==> config.mk <==
export PLATFORM = asap7
export DESIGN_NAME = sd_serial_tx
export DESIGN_NICKNAME = d
export VERILOG_FILES = /design/src/rtl/sd_serial_tx.sv
export SDC_FILE = /design/constraint.sdc
export NUM_CORES = 1
export LEC_CHECK = 0
export BUFFER_PORTS_ARGS = -buffer_cell BUFx4_ASAP7_75t_R
export CAP_MARGIN = 20
export CORE_UTILIZATION = 37
export CORNER = BC
export CTS_CLUSTER_SIZE = 40
export DETAILED_ROUTE_END_ITERATION = 16
export PLACE_DENSITY_LB_ADDON = 0.3
export SLEW_MARGIN = 20
export SYNTH_ARGS = -nofsm -noshare
export SYNTH_HDL_FRONTEND = slang
export SYNTH_SLANG_ARGS = --single-unit
==> constraint.sdc <==
# times in ps, capacitances in fF
create_clock -name clk -period 212 [get_ports clk]
set_input_delay 21.2 -clock clk [delete_from_list [all_inputs] [get_ports clk]]
set_output_delay 21.2 -clock clk [all_outputs]
set_load 2 [all_outputs]
==> src/rtl/sd_serial_tx.sv <==
// Parallel-to-serial shifter with a one-word holding buffer.
// Streams WIDTH-bit words one bit per enabled clock to a serial detector.
module sd_serial_tx #(
    parameter int   WIDTH     = 8,
    parameter int   MSB_FIRST = 1,
    parameter logic IDLE_BIT  = 1'b0
) (
    input  logic             clk,
    input  logic             rst,
    input  logic [WIDTH-1:0] din,
    input  logic             din_valid,
    output logic             din_ready,
    input  logic             en,
    output logic             signal,
    output logic             bit_valid,
    output logic             busy,
    output logic             frame_done
);

    localparam int CW = $clog2(WIDTH);
    localparam logic [CW-1:0] LAST = CW'(WIDTH - 1);

    typedef enum logic {
        IDLE,
        SHIFT
    } state_t;

    state_t           state, state_n;
    logic [WIDTH-1:0] sreg, sreg_n;
    logic [WIDTH-1:0] hold, hold_n;
    logic [CW-1:0]    cnt, cnt_n;
    logic             hold_valid, hold_valid_n;
    logic             fd_n;
    logic             xfer;
    logic             head;
    logic [WIDTH-1:0] shifted;

    assign head    = (MSB_FIRST != 0) ? sreg[WIDTH-1] : sreg[0];
    assign shifted = (MSB_FIRST != 0) ? {sreg[WIDTH-2:0], 1'b0}
                                      : {1'b0, sreg[WIDTH-1:1]};

    assign din_ready = (state == IDLE) | ~hold_valid;
    assign xfer      = din_valid & din_ready;
    assign signal    = (state == SHIFT) ? head : IDLE_BIT;
    assign bit_valid = (state == SHIFT);
    assign busy      = (state == SHIFT) | hold_valid;

    always_ff @(posedge clk or negedge rst) begin
        if (!rst) begin
            state      <= IDLE;
            sreg       <= '0;
            hold       <= '0;
            cnt        <= '0;
            hold_valid <= 1'b0;
            frame_done <= 1'b0;
        end else begin
            state      <= state_n;
            sreg       <= sreg_n;
            hold       <= hold_n;
            cnt        <= cnt_n;
            hold_valid <= hold_valid_n;
            frame_done <= fd_n;
        end
    end

    always_comb begin
        state_n      = state;
        sreg_n       = sreg;
        hold_n       = hold;
        cnt_n        = cnt;
        hold_valid_n = hold_valid;
        fd_n         = 1'b0;
        unique case (state)
            IDLE: begin
                if (xfer) begin
                    sreg_n  = din;
                    cnt_n   = '0;
                    state_n = SHIFT;
                end
            end
            SHIFT: begin
                if (en && cnt == LAST) begin
                    fd_n  = 1'b1;
                    cnt_n = '0;
                    // Refill from hold or straight from din so words run gap-free.
                    if (hold_valid) begin
                        sreg_n       = hold;
                        hold_valid_n = 1'b0;
                    end else if (xfer) begin
                        sreg_n = din;
                    end else begin
                        sreg_n  = '0;
                        state_n = IDLE;
                    end
                end else begin
                    if (en) begin
                        sreg_n = shifted;
                        cnt_n  = cnt + 1'b1;
                    end
                    if (xfer) begin
                        hold_n       = din;
                        hold_valid_n = 1'b1;
                    end
                end
            end
            default: state_n = IDLE;
        endcase
    end

endmodule

==> asap7_excerpts/config.mk <==
# Excerpt of asap7/config.mk
# The design's config.mk overrides what is set with ?=.
export DONT_USE_CELLS          = *x1p*_ASAP7* *xp*_ASAP7*
export DONT_USE_CELLS          += SDF* ICG*
export IO_PLACER_H             ?= M4
export IO_PLACER_V             ?= M5
export PLACE_DENSITY ?= 0.60
export MIN_ROUTING_LAYER       ?= M2
export MIN_CLK_ROUTING_LAYER   ?= M4
export MAX_ROUTING_LAYER       ?= M7
==> asap7_excerpts/tech.lef <==
# Excerpt of asap7/lef/asap7_tech_1x_201209.lef
LAYER M2
  TYPE ROUTING ;
  DIRECTION HORIZONTAL ;
  WIDTH 0.018 ;
  PITCH 0.045 0.036 ;
END M2
LAYER M3
  TYPE ROUTING ;
  DIRECTION VERTICAL ;
  PITCH 0.036 ;
  WIDTH 0.018 ;
END M3
LAYER M4
  TYPE ROUTING ;
  DIRECTION HORIZONTAL ;
  PITCH 0.048 ;
  WIDTH 0.024 ;
END M4
LAYER M5
  TYPE ROUTING ;
  DIRECTION VERTICAL ;
  PITCH 0.048 ;
  WIDTH 0.024 ;
END M5
LAYER M6
  TYPE ROUTING ;
  DIRECTION HORIZONTAL ;
  PITCH 0.064 ;
  WIDTH 0.032 ;
END M6
LAYER M7
  TYPE ROUTING ;
  DIRECTION VERTICAL ;
  PITCH 0.064 ;
  WIDTH 0.032 ;
  TYPE ROUTING ;
  DIRECTION VERTICAL ;
END M7
# Excerpt of asap7/lef/asap7sc7p5t_28_R_1x_220121a.lef
SITE asap7sc7p5t
  CLASS CORE ;
  SIZE 0.054 BY 0.270 ;
END asap7sc7p5t
==> asap7_excerpts/setRC.tcl <==
# Excerpt of asap7/setRC.tcl
# Resistance in kohm and capacitance in fF, per um of wire. Final timing uses extracted values instead.
set_layer_rc -layer M2 -resistance 4.62311E-02 -capacitance 1.84542E-01
set_layer_rc -layer M3 -resistance 3.63251E-02 -capacitance 1.53955E-01
set_layer_rc -layer M4 -resistance 2.03083E-02 -capacitance 1.89434E-01
set_layer_rc -layer M5 -resistance 1.93005E-02 -capacitance 1.71593E-01
set_layer_rc -layer M6 -resistance 1.18619E-02 -capacitance 1.76146E-01
set_layer_rc -layer M7 -resistance 1.25311E-02 -capacitance 1.47030E-01
set_wire_rc -signal -resistance 3.23151E-02 -capacitance 1.73323E-01
set_wire_rc -clock -resistance 5.13971E-02 -capacitance 1.44549E-01
==> asap7_excerpts/cells.lib <==
/* Parts of the Liberty data used for synthesis and timing (excerpt, values as in the source).
   Cells: for some kinds of gate, the type with the most instances after synthesis of run 1. It also
   covers part of the worst setup path after layout of run 1. Some of that path's arcs have their
   delay table, with only the index points near the path's slews and loads. The other tables are
   samples, cut to their first index points. All files have the units and conditions of the first.
   Everything else is left out. */
/* asap7/lib/NLDM/asap7sc7p5t_INVBUF_RVT_FF_nldm_220122.lib.gz */
library (asap7sc7p5t_INVBUF_RVT_FF_nldm_211120) {
  delay_model : table_lookup;
  capacitive_load_unit (1,ff);
  leakage_power_unit : "1pW";
  time_unit : "1ps";
  voltage_unit : "1V";
  input_threshold_pct_fall : 50;
  input_threshold_pct_rise : 50;
  nom_temperature : 0;
  nom_voltage : 0.77;
  output_threshold_pct_fall : 50;
  output_threshold_pct_rise : 50;
  slew_lower_threshold_pct_fall : 10;
  slew_lower_threshold_pct_rise : 10;
  slew_upper_threshold_pct_fall : 90;
  slew_upper_threshold_pct_rise : 90;
  operating_conditions (PVT_0P77V_0C) {
    process : 1;
    temperature : 0;
    voltage : 0.77;
  }
  lu_table_template (delay_template_7x7_x1) {
    variable_1 : input_net_transition;
    variable_2 : total_output_net_capacitance;
  }
  cell (BUFx3_ASAP7_75t_R) {
    area : 0.08748;
    pin (Y) {
      direction : output;
      function : "A";
      timing () {
        related_pin : "A";
        timing_sense : positive_unate;
        timing_type : combinational;
        cell_fall (delay_template_7x7_x1) {
          index_1 ("40, 80");
          index_2 ("1.44, 2.88, 5.76");
          values ( \
            "21.4569, 23.1935, 26.0286", \
            "27.9178, 29.7985, 32.795" \
          );
        }
      }
    }
    pin (A) {
      direction : input;
      capacitance : 0.693513;
      rise_capacitance : 0.693366;
      fall_capacitance : 0.693513;
    }
  }
  cell (BUFx4_ASAP7_75t_R) {
    area : 0.10206;
    pin (Y) {
      direction : output;
      function : "A";
      timing () {
        related_pin : "A";
        timing_sense : positive_unate;
        timing_type : combinational;
        cell_fall (delay_template_7x7_x1) {
          index_1 ("5, 10, 20");
          index_2 ("2.88, 5.76");
          values ( \
            "18.9473, 21.5124", \
            "20.4529, 23.065", \
            "23.9217, 26.5185" \
          );
        }
      }
    }
    pin (A) {
      direction : input;
      capacitance : 0.581966;
      rise_capacitance : 0.581966;
      fall_capacitance : 0.581489;
    }
  }
}
/* asap7/lib/NLDM/asap7sc7p5t_OA_RVT_FF_nldm_211120.lib.gz */
library (asap7sc7p5t_OA_RVT_FF_nldm_211120) {
  power_lut_template (power_template_7x7_x1) {
    variable_1 : input_transition_time;
    variable_2 : total_output_net_capacitance;
  }
  cell (OA21x2_ASAP7_75t_R) {
    area : 0.10206;
    leakage_power () {
      value : 118.393;
    }
    pin (Y) {
      direction : output;
      function : "(A1 * B) + (A2 * B)";
      internal_power () {
        related_pin : "B";
        when : "(!A1 * A2)";
        rise_power (power_template_7x7_x1) {
          index_1 ("5, 10");
          index_2 ("1.44, 2.88, 5.76");
          values ( \
            "0.2211, 0.231332, 0.242734", \
            "0.215092, 0.224645, 0.236653" \
          );
        }
      }
    }
    pin (A1) {
      direction : input;
      capacitance : 0.618357;
      rise_capacitance : 0.61012;
      fall_capacitance : 0.618357;
    }
    pin (A2) {
      direction : input;
      capacitance : 0.64849;
      rise_capacitance : 0.64849;
      fall_capacitance : 0.648421;
    }
    pin (B) {
      direction : input;
      capacitance : 0.636321;
      rise_capacitance : 0.636321;
      fall_capacitance : 0.629252;
    }
  }
}
/* asap7/lib/NLDM/asap7sc7p5t_SIMPLE_RVT_FF_nldm_211120.lib.gz */
library (asap7sc7p5t_SIMPLE_RVT_FF_nldm_250407) {
  lu_table_template (delay_template_7x7) {
    variable_1 : input_net_transition;
    variable_2 : total_output_net_capacitance;
  }
  cell (NAND2x1_ASAP7_75t_R) {
    area : 0.08748;
    cell_leakage_power : 73.0228;
    leakage_power () {
      value : 73.0228;
    }
    pin (Y) {
      direction : output;
      function : "(!A) + (!B)";
    }
    pin (A) {
      direction : input;
      capacitance : 1.07898;
      rise_capacitance : 1.07898;
      fall_capacitance : 1.04531;
    }
    pin (B) {
      direction : input;
      capacitance : 1.08055;
      rise_capacitance : 1.07894;
      fall_capacitance : 1.08055;
    }
  }
  cell (NOR2x1_ASAP7_75t_R) {
    area : 0.08748;
    cell_leakage_power : 45.8729;
    leakage_power () {
      value : 45.8729;
    }
    pin (Y) {
      direction : output;
      function : "(!A * !B)";
    }
    pin (A) {
      direction : input;
      capacitance : 1.08944;
      rise_capacitance : 1.05275;
      fall_capacitance : 1.08944;
    }
    pin (B) {
      direction : input;
      capacitance : 1.10419;
      rise_capacitance : 1.10419;
      fall_capacitance : 1.10223;
    }
  }
  cell (OR2x4_ASAP7_75t_R) {
    area : 0.11664;
    pin (Y) {
      direction : output;
      function : "(A) + (B)";
      timing () {
        related_pin : "B";
        timing_sense : positive_unate;
        timing_type : combinational;
        cell_fall (delay_template_7x7) {
          index_1 ("10, 20");
          index_2 ("2.88, 5.76");
          values ( \
            "24.4025, 27.2738", \
            "27.5498, 30.4125" \
          );
        }
      }
    }
    pin (A) {
      direction : input;
      capacitance : 0.573016;
      rise_capacitance : 0.560784;
      fall_capacitance : 0.573016;
    }
    pin (B) {
      direction : input;
      capacitance : 0.571923;
      rise_capacitance : 0.571923;
      fall_capacitance : 0.571348;
    }
  }
}
/* asap7/lib/NLDM/asap7sc7p5t_SEQ_RVT_FF_nldm_220123.lib */
library (asap7sc7p5t_SEQ_RVT_FF_nldm_220123) {
  lu_table_template (delay_template_7x7) {
    variable_1 : input_net_transition;
    variable_2 : total_output_net_capacitance;
  }
  power_lut_template (passive_power_template_7x1) {
    variable_1 : input_transition_time;
  }
  cell (DFFASRHQNx1_ASAP7_75t_R) {
    area : 0.37908;
    leakage_power () {
      value : 190.671;
    }
    pin (QN) {
      direction : output;
      function : "IQN";
      timing () {
        related_pin : "CLK";
        timing_sense : non_unate;
        timing_type : rising_edge;
        cell_fall (delay_template_7x7) {
          index_1 ("20, 40");
          index_2 ("5.76, 11.52, 23.04");
          values ( \
            "60.73, 76.2625, 103.966", \
            "64.8754, 80.4174, 108.155" \
          );
        }
      }
    }
    pin (CLK) {
      direction : input;
      capacitance : 0.503152;
      rise_capacitance : 0.503152;
      fall_capacitance : 0.502958;
      internal_power () {
        when : "(!D * !RESETN * !SETN * !QN)";
        rise_power (passive_power_template_7x1) {
          index_1 ("5, 10");
          values ( \
            "0.3345, 0.32966" \
          );
        }
      }
    }
    pin (D) {
      direction : input;
      capacitance : 0.623429;
      rise_capacitance : 0.623429;
      fall_capacitance : 0.620511;
    }
    pin (RESETN) {
      direction : input;
      capacitance : 0.802909;
      rise_capacitance : 0.802909;
      fall_capacitance : 0.800303;
    }
    pin (SETN) {
      direction : input;
      capacitance : 1.16446;
      rise_capacitance : 1.16211;
      fall_capacitance : 1.16446;
    }
    ff (IQN,IQNN) {
      clear : "!SETN";
      clocked_on : "CLK";
      next_state : "!D";
      preset : "!RESETN";
    }
  }
}
# Word-level counts from Yosys, hierarchy flattened
# Index checks and enable logic that the tools add are counted.
# W data, S select, Z words.
[word_totals]
out_inout_bits = 5
ff_bits = 22
[op_classes]
bitwise_logic = 6
addsub = 1
muxes = 19
eq_ne = 3
reduce_logical = 5
[op_table]
columns = ["operator", "count"]
rows = [
  ["$mux W8", 5],
  ["$pmux W8 S2", 1],
  ["$mux W3", 3],
  ["$mux W1", 8],
  ["$pmux W3 S2", 1],
  ["$reduce_and A2 Y1", 2],
  ["$add A3 B1 Y3 const B", 1],
  ["$eq A3 B3 Y1 const B", 1],
  ["$ne A3 B2 Y1 const B", 1],
  ["$not A1 Y1", 3],
  ["$reduce_and A3 Y1", 1],
  ["$ne A2 B2 Y1 const B", 1],
  ["$or A1 B1 Y1", 2],
  ["$pmux W1 S2", 1],
  ["$reduce_bool A2 Y1", 1],
  ["$and A1 B1 Y1", 1],
  ["$logic_and A1 B1 Y1", 1],
]

# Logic depth before layout (Yosys ltp)
# Gate-level depths: netlist of run 1.
[logic_depth]
word_depth = 7
depth_mapped = 6

# Worst setup path after synthesis of run 1
# Ideal clock, no wire load.
[synth_timing]
path_kind = "reg2reg"
from = "reg cnt[2]"
to = "reg hold[5]"
t_required_ps = 197.4
path_buffers = 1
stages_incl_launch_ff = 6
path_slack_ps = 55.6
arrival_ps = 141.8
cell_sequence = "DFFASRHQNx1 > NOR3x1 > AO211x2 > BUFx3 > NAND2x1 > OA21x2"
[synth_via]
elab_chain_cells = 4
[synth_lines]
columns = ["element", "line_no", "text"]
rows = [
  ["start, declared", "31", "logic [CW-1:0] cnt, cnt_n;"],
  ["start signal, assigned", "60", "cnt <= cnt_n;"],
  ["$eq A3 B3 Y1", "82", "if (en && cnt == LAST) begin"],
  ["$logic_and A1 B1 Y1", "82", ""],
  ["$not A1 Y1 (no line)", "--", ""],
  ["$reduce_and A3 Y1 (no line)", "--", ""],
  ["end signal, assigned", "59", "hold <= hold_n;"],
  ["end, declared", "30", "logic [WIDTH-1:0] hold, hold_n;"],
]
# Every way passes these cells.
# A chain may end at the register's enable or synchronous reset.

# Worst setup path in the final report of run 1
[layout_timing]
from = "reg state, in the netlist bit_valid"
to = "out din_ready"
[layout_via]
elab_chain_cells = 2
[layout_lines]
columns = ["element", "line_no", "text"]
rows = [
  ["start, declared", "28", "state_t state, state_n;"],
  ["start signal, assigned", "57", "state <= state_n;"],
  ["$not A1 Y1", "--", ""],
  ["$or A1 B1 Y1", "42", "assign din_ready = (state == IDLE) | ~hold_valid;"],
  ["end, declared", "12", "output logic din_ready,"],
]
# Every way passes these cells.

# The excerpt's cells in the synthesized netlist of run 1
[synth_cells_by_type]
columns = ["cell_type", "count", "total_area_um2"]
rows = [
  ["OA21x2", 25, 2.552],
  ["DFFASRHQNx1", 22, 8.340],
  ["NOR2x1", 18, 1.575],
  ["NAND2x1", 13, 1.137],
  ["BUFx3", 4, 0.350],
  ["OR2x4", 1, 0.117],
  ["other types (16)", 50, 4.709],
  ["total", 133, 18.779],
]

# Cell delays on the worst setup path of the routed design of run 1
# Extracted parasitics: loads include the wires, and delays are computed at the effective capacitance, not at the whole load.
[layout_path_start]
path_kind = "reg2out"
launch_clock_arrival_ps = 35.1
[layout_arcs]
columns = ["cell_type", "pins", "edge_in_out", "input_wire_delay_ps", "input_slew_ps", "fanout", "load_fF", "arc_delay_ps"]
rows = [
  ["DFFASRHQNx1", "CLK -> QN", "rise -> fall", 0.0, 28.8, 7, 10.71, 75.3],
  ["BUFx3", "A -> Y", "fall -> fall", 0.5, 67.5, 3, 3.08, 27.8],
  ["OR2x4", "B -> Y", "fall -> fall", 0.1, 10.7, 2, 1.83, 23.5],
  ["BUFx4", "A -> Y", "fall -> fall", 0.1, 9.8, 1, 2.11, 19.6],
]
[layout_path_end]
arrival_ps = 182.3
t_required_ps = 190.8
path_slack_ps = 8.5

==> run summary, run 1 <==
run status = complete, no violations
vias in the first global route = 1277
routability cong. = 0.4884
clock power share = 0.160
Data required, critical path = 191 ps
most common cell after layout, fill and taps aside = OA21x2
Distinct cells, synth = 22
vias post-DR = 1343
setup bufs post-CTS = 0
Max FO, Critical Path = 7
Max rail drop VDD = 0.003632 V
clk_skew = 2.518 ps
pwr dens = 25140 mW/mm^2
Seq/Total Area, Yosys = 0.4441
Area Growth Syn to Fin = 21.66%
sw power = 187.2 uW
layout cell share with drive strength beyond 1 = 0.3684
clock-pin slew on the worst setup and hold paths = 30 ps
Yosys reg bits = 22
port bufs = 16
worst flop-to-flop path startpoint = bit_valid
die width = 9.124 um
Diodes inserted = 0
CTS H-tree lvls = 1
Die ar. = 83.25 um^2
Clock Tree Buf Depth = 2
DR iter-0 viols = 25
setup TNS = 0 ps
All-Layer GR Usage = 0.05615
Switching Share = 0.3259
Crit Path Category = reg -> out
Slew Viols, Final = 0
Hold Vio Cnt, Final = 0
Reg2Reg Setup Slack = 28 ps
combinational share of power = 0.359
sequential power share = 0.481
Synth Area per Inst = 0.1412 um^2
hold path startpoint = din[6]
Worst Max-Slew Pin Slew = 75.22 ps
core area = 49.66 um^2
Crit Reg-Reg Endpoint = sreg[2]
number of buffers created by CTS = 3
critical path data arrival time = 182 ps
Leak Pwr = 12.27 nW
r2r worst-path depth = 4
Skew-Pair Late Insertion Delay = 36 ps
final net count = 184
Max Fclk = 4914 MHz
final worst path period share = 0.9599
most frequent cells in the layout = OA21x2 (25), DFFASRHQNx1 (22), TIEHIx1 (22)
Detail Route Antenna Nets = 0
final worst slack = 8.491 ps
Slew HR = 0.7650
final wirelength = 367 um
Detail Placement HPWL = 249.6 um
chip height = 9.124 um
max-cap viol count = 0
CTS tree = built
nature of the critical path endpoint = primary output
worst setup path start = bit_valid
top-level port count = 17
largest net degree at the start of global routing = 20
total grt overflow = 0
Internal = 387.2 uW
Synth Warn # = 1
mapped cell area = 18.78 um^2
Detailed Routing Iterations Pass 1 = 3
clk root buf = BUFx2
Clock Sinks = 22
first-pass GRT wire length = 609 um
setup violators final = 0
Mapped Cells = 133
RSZ-0062 raised after global routing = no
Power Total = 574.4 uW
Cell Rows = 26
initial core utilization = 0.3782
drt wl/cell = 1.646 um
drt drc = 0
HP Class = in -> reg
Post-Place Worst Slack = 31.98 ps
drt via density = 6.022
min Tclk post-route = 203.5 ps
critical path launch point type = flip-flop
crit path to = din_ready
[routing by layer]
layer	wire [um]	GRT usage	vias up
M7	0	0	-
M6	0	0	0
M5	12	0.02002	0
M4	24	0.01293	12
M3	181	0.1102	68
M2	148	0.1305	756
M1	-	-	507
[logic make-up after synthesis]
group	after synthesis	synth area share
flip-flops	22	0.4441
other	1	0.002329
AO/OA/AOI/OAI	39	0.2321
buffers and inverters	21	0.07764
AND/OR/NAND/NOR	50	0.2438
[final cells by class]
class	count	area, um^2
tap	52	1.516
tie	22	0.9623
clock buffer	4	0.3937
inverter	13	0.6707
multi-input combinational	89	8.938
timing repair buffer	21	2.027
sequential	22	8.340
fill	270	26.81
[synth_stat cells (all sizes together)]
cell type  instances  area share
AND2               2       0.014
AND3              12       0.056
AND4               1      0.0054
AO21               5       0.023
AO211              1       0.012
AOI21              1      0.0062
BUF                8       0.042
DFFASRHQN         22        0.44
INV               13       0.036
NAND2             13       0.061
NOR2              18       0.084
NOR3               1      0.0085
OA21              25        0.14
OA33               7       0.054
OR2                2       0.011
OR3                1      0.0047
TIEHI              1      0.0023
[what timing repair did]
item	4_1_cts	5_1_grt
gates resized for setup	0	0
setup endpoints to repair	0	0
hold endpoints to repair	22	0
hold buffers	3	0
[registers in the layout, summed over array words and instances (netlist names)]
name,cells
hold,8
sreg,8
cnt,3
bit_valid,1
frame_done,1
hold_valid,1
[power groups by stage]
| stage | combinational, mW | sequential (mW) | clock (mW) |
|---|---|---|---|
| final | 0.206 | 0.276 | 0.0921 |
| after global routing | 0.216 | 0.278 | 0.0966 |
| after CTS | 0.206 | 0.276 | 0.0932 |
| after detailed placement | 0.204 | 0.281 | 0 |
| after global placement | 0.202 | 0.280 | 0 |
| after floorplan | 0.177 | 0.276 | 0 |
[how the worst min path moves through the flow]
stage | end | cells after the start | slack, ps
2_1_floorplan | bit_valid | 0 | 4
3_3_place_gp | hold[7] | 1 | 30
3_5_place_dp | hold[6] | 1 | 30
4_1_cts | hold[6] | 2 | 2
5_1_grt | hold[6] | 2 | 1
6_report | hold[6] | 2 | 3
[critical path: stages (launching register included)]
cell         delay, ps
DFFASRHQNx1         75
BUFx3               28
OR2x4               24
BUFx4               20
[through the flow]
step           instances  cell area (um^2)  hold slack (ps)  utilization
3_5_place_dp         216             22.23            30.05       0.4477
2_1_floorplan        154             19.70            4.297            -
4_1_cts              223             22.85            2.174       0.4601
3_3_place_gp         216             22.23            29.89       0.4477
6_report             223             22.85            2.662       0.4601
5_1_grt              223             22.85            1.050       0.4601
No activity file was read; power rests on OpenSTA's default activity.
==> inputs of run 2 (changes only) <==
--- a/config.mk
+++ b/config.mk
@@ -5,7 +5,7 @@
 export SDC_FILE = /design/constraint.sdc
 export NUM_CORES = 1
 export LEC_CHECK = 0
-export BUFFER_PORTS_ARGS = -buffer_cell BUFx4_ASAP7_75t_R
+export BUFFER_PORTS_ARGS = -buffer_cell BUFx2_ASAP7_75t_R
 export CAP_MARGIN = 20
 export CORE_UTILIZATION = 37
 export CORNER = BC
==> run 2 against run 1 <==
  * Cell area is 0.57% lower
  * Register-to-register slack hardly changed
  * Sequential power hardly changed
  * Core utilization is 0.26 points lower
  * Fmax is 1.3% higher
  * Wire length is 2.7% lower
  * Clock skew is 1.7 ps higher
  * Via count is 1.4% higher
  * First-iteration DRC count is 12% lower
  * The run now ends with negative hold slack unresolved
==> run summary, run 2 (same netlist as run 1, synthesis figures left out) <==
vias post-DR = 1362 (+1.4%)
total grt overflow = 0 (unchanged)
die width = 9.124 um (unchanged)
Slew HR = 0.7623 (-0.002691)
r2r worst-path depth = 4 (unchanged)
critical path launch point type = flip-flop
drt wl/cell = 1.559 um (-5.3%)
worst setup path start = bit_valid
setup violators final = 0 (unchanged)
clk_skew = 4.211 ps (+1.694 ps)
Max Fclk = 4977 MHz (+1.3%)
max-cap viol count = 0 (unchanged)
Crit Reg-Reg Endpoint = sreg[2]
Area Growth Syn to Fin = 20.96%
drt drc = 0 (unchanged)
largest net degree at the start of global routing = 23 (+15%)
final wirelength = 357 um (-2.7%)
most common cell after layout, fill and taps aside = BUFx2
setup bufs post-CTS = 0 (unchanged)
critical path data arrival time = 180 ps (-3 ps)
RSZ-0062 raised after global routing = no
CTS H-tree lvls = 1 (unchanged)
crit-path cells = BUFx3 -> OR2x4 -> BUFx2
port bufs = 16 (unchanged)
post-CTS sizing = 0 (unchanged)
min Tclk post-route = 200.9 ps (-2.578 ps)
DP Area = 21.77 um^2 (-2.1%)
Slew Viols, Final = 0 (unchanged)
DR iter-0 viols = 22 (-12%)
Clock Tree Buf Depth = 2 (unchanged)
Diodes inserted = 0 (unchanged)
worst flop-to-flop path startpoint = bit_valid
final net count = 190 (+3.3%)
pwr dens = 24440 mW/mm^2 (-2.8%)
Die ar. = 83.25 um^2 (unchanged)
Crit Path Category = reg -> out
Cell Rows = 26 (unchanged)
Detailed Routing Iterations Pass 1 = 2 (-1)
Reg2Reg Setup Slack = 27 ps (about the same)
routability cong. = 0.4958 (+1.5%)
Hold Vio Cnt, Final = 2 (+2)
run status = finished, violations left
setup TNS = 0 ps (unchanged)
Max rail drop VDD = 0.003732 V (+2.8%)
most frequent cells in the layout = BUFx2 (28), OA21x2 (25), DFFASRHQNx1 (22), TIEHIx1 (22), NOR2x1 (18)
area occupied by multi-input gates = 8.938 um^2 (unchanged)
number of buffers created by CTS = 3 (unchanged)
failing checks = negative hold slack
post-route cell area = 22.72 um^2 (-0.57%)
core area = 49.66 um^2 (unchanged)
final worst path period share = 0.9478 (-0.01216)
drt via density = 5.948 (-1.2%)
CP max-delay cell = DFFASRHQNx1
Worst Max-Slew Pin Slew = 76.08 ps (+0.8609 ps)
chip height = 9.124 um (unchanged)
Data required, critical path = 191 ps (about the same)
vias in the first global route = 1289 (+0.94%)
Max FO, Critical Path = 7 (unchanged)
Worst path max stage delay = 76 ps (about the same)
Top Registers = hold: 8 flops, sreg: 8 flops, cnt: 3 flops
Detail Placement HPWL = 242.3 um (-2.9%)
Fin Hold WS = -1.889 ps (-4.552 ps)
top-level port count = 17 (unchanged)
HP Class = in -> async
Clock Sinks = 22 (unchanged)
first-pass GRT wire length = 583 um (-4.3%)
Skew-Pair Late Insertion Delay = 38 ps (about the same)
final core area utilization = 0.4574 (-0.002642)
nature of the critical path endpoint = primary output
initial core utilization = 0.3782 (unchanged)
layout cell share with drive strength beyond 1 = 0.3898 (+0.02141)
Leak Pwr = 11.76 nW (-4.2%)
All-Layer GR Usage = 0.05396 (-0.002192)
Reg area = 8.340 um^2 (unchanged)
clk root buf = BUFx2
fillers = 265 (-1.9%)
Detail Route Antenna Nets = 0 (unchanged)
CTS tree = built
clock-pin slew on the worst setup and hold paths = 33 ps (+3 ps)
-- run 2: worst max path at each step --
stage / to / cells after the start
2_1_floorplan: hold[5] / 5
3_3_place_gp: sreg[4] / 4
3_5_place_dp: sreg[4] / 4
4_1_cts: din_ready / 3
5_1_grt: din_ready / 3
6_report: din_ready / 3
-- run 2: area by class of cell --
type,count,share of cell area
multi-input cells,89,0.3935
flip-flops and latches,22,0.3671
repair buffers,27,0.08793
well taps,52,0.06675
tie cells,22,0.04236
inverters,13,0.02953
clock buffers,3,0.009628
clock inverters,1,0.003209
-- run 2: worst max-delay path, delay by kind of cell (launching register included) --
kind	cells	cell delay [ps]
flip-flops	1	76
buffers and inverters	2	44
AND/OR/NAND/NOR	1	23
-- run 2: metal layers --
| layer | track usage | wire length, um | vias up |
|---|---|---|---|
| M7 | 0 | 0 | - |
| M6 | 0 | 0 | 0 |
| M5 | 0.01852 | 10 | 0 |
| M4 | 0.01341 | 23 | 11 |
| M3 | 0.1128 | 182 | 76 |
| M2 | 0.1170 | 141 | 756 |
| M1 | - | - | 519 |
-- run 2: through the flow --
stage	std cells	power, mW	setup WS (ps)
final	229	0.5552	11.07
after global routing	229	0.5720	6.722
after CTS	229	0.5550	10.52
after detailed placement	216	0.4783	30.96
after global placement	216	0.4757	34.55
after floorplan	154	0.4530	55.56
-- run 2: timing repair --
| item | in CTS | in global routing |
|---|---|---|
| endpoints found under the hold margin | 30 | 0 |
| endpoints found under the setup margin | 0 | 0 |
| hold buffers | 9 | 0 |
-- run 2: where the power goes --
part | internal [mW] | switching [mW] | total, mW | leakage [nW]
Sequential | 0.228 | 0.0481 | 0.276 | 2.69
Combinational | 0.115 | 0.0873 | 0.202 | 8.88
Clock | 0.0222 | 0.0548 | 0.0770 | 0.179
Total | 0.365 | 0.190 | 0.555 | 11.8
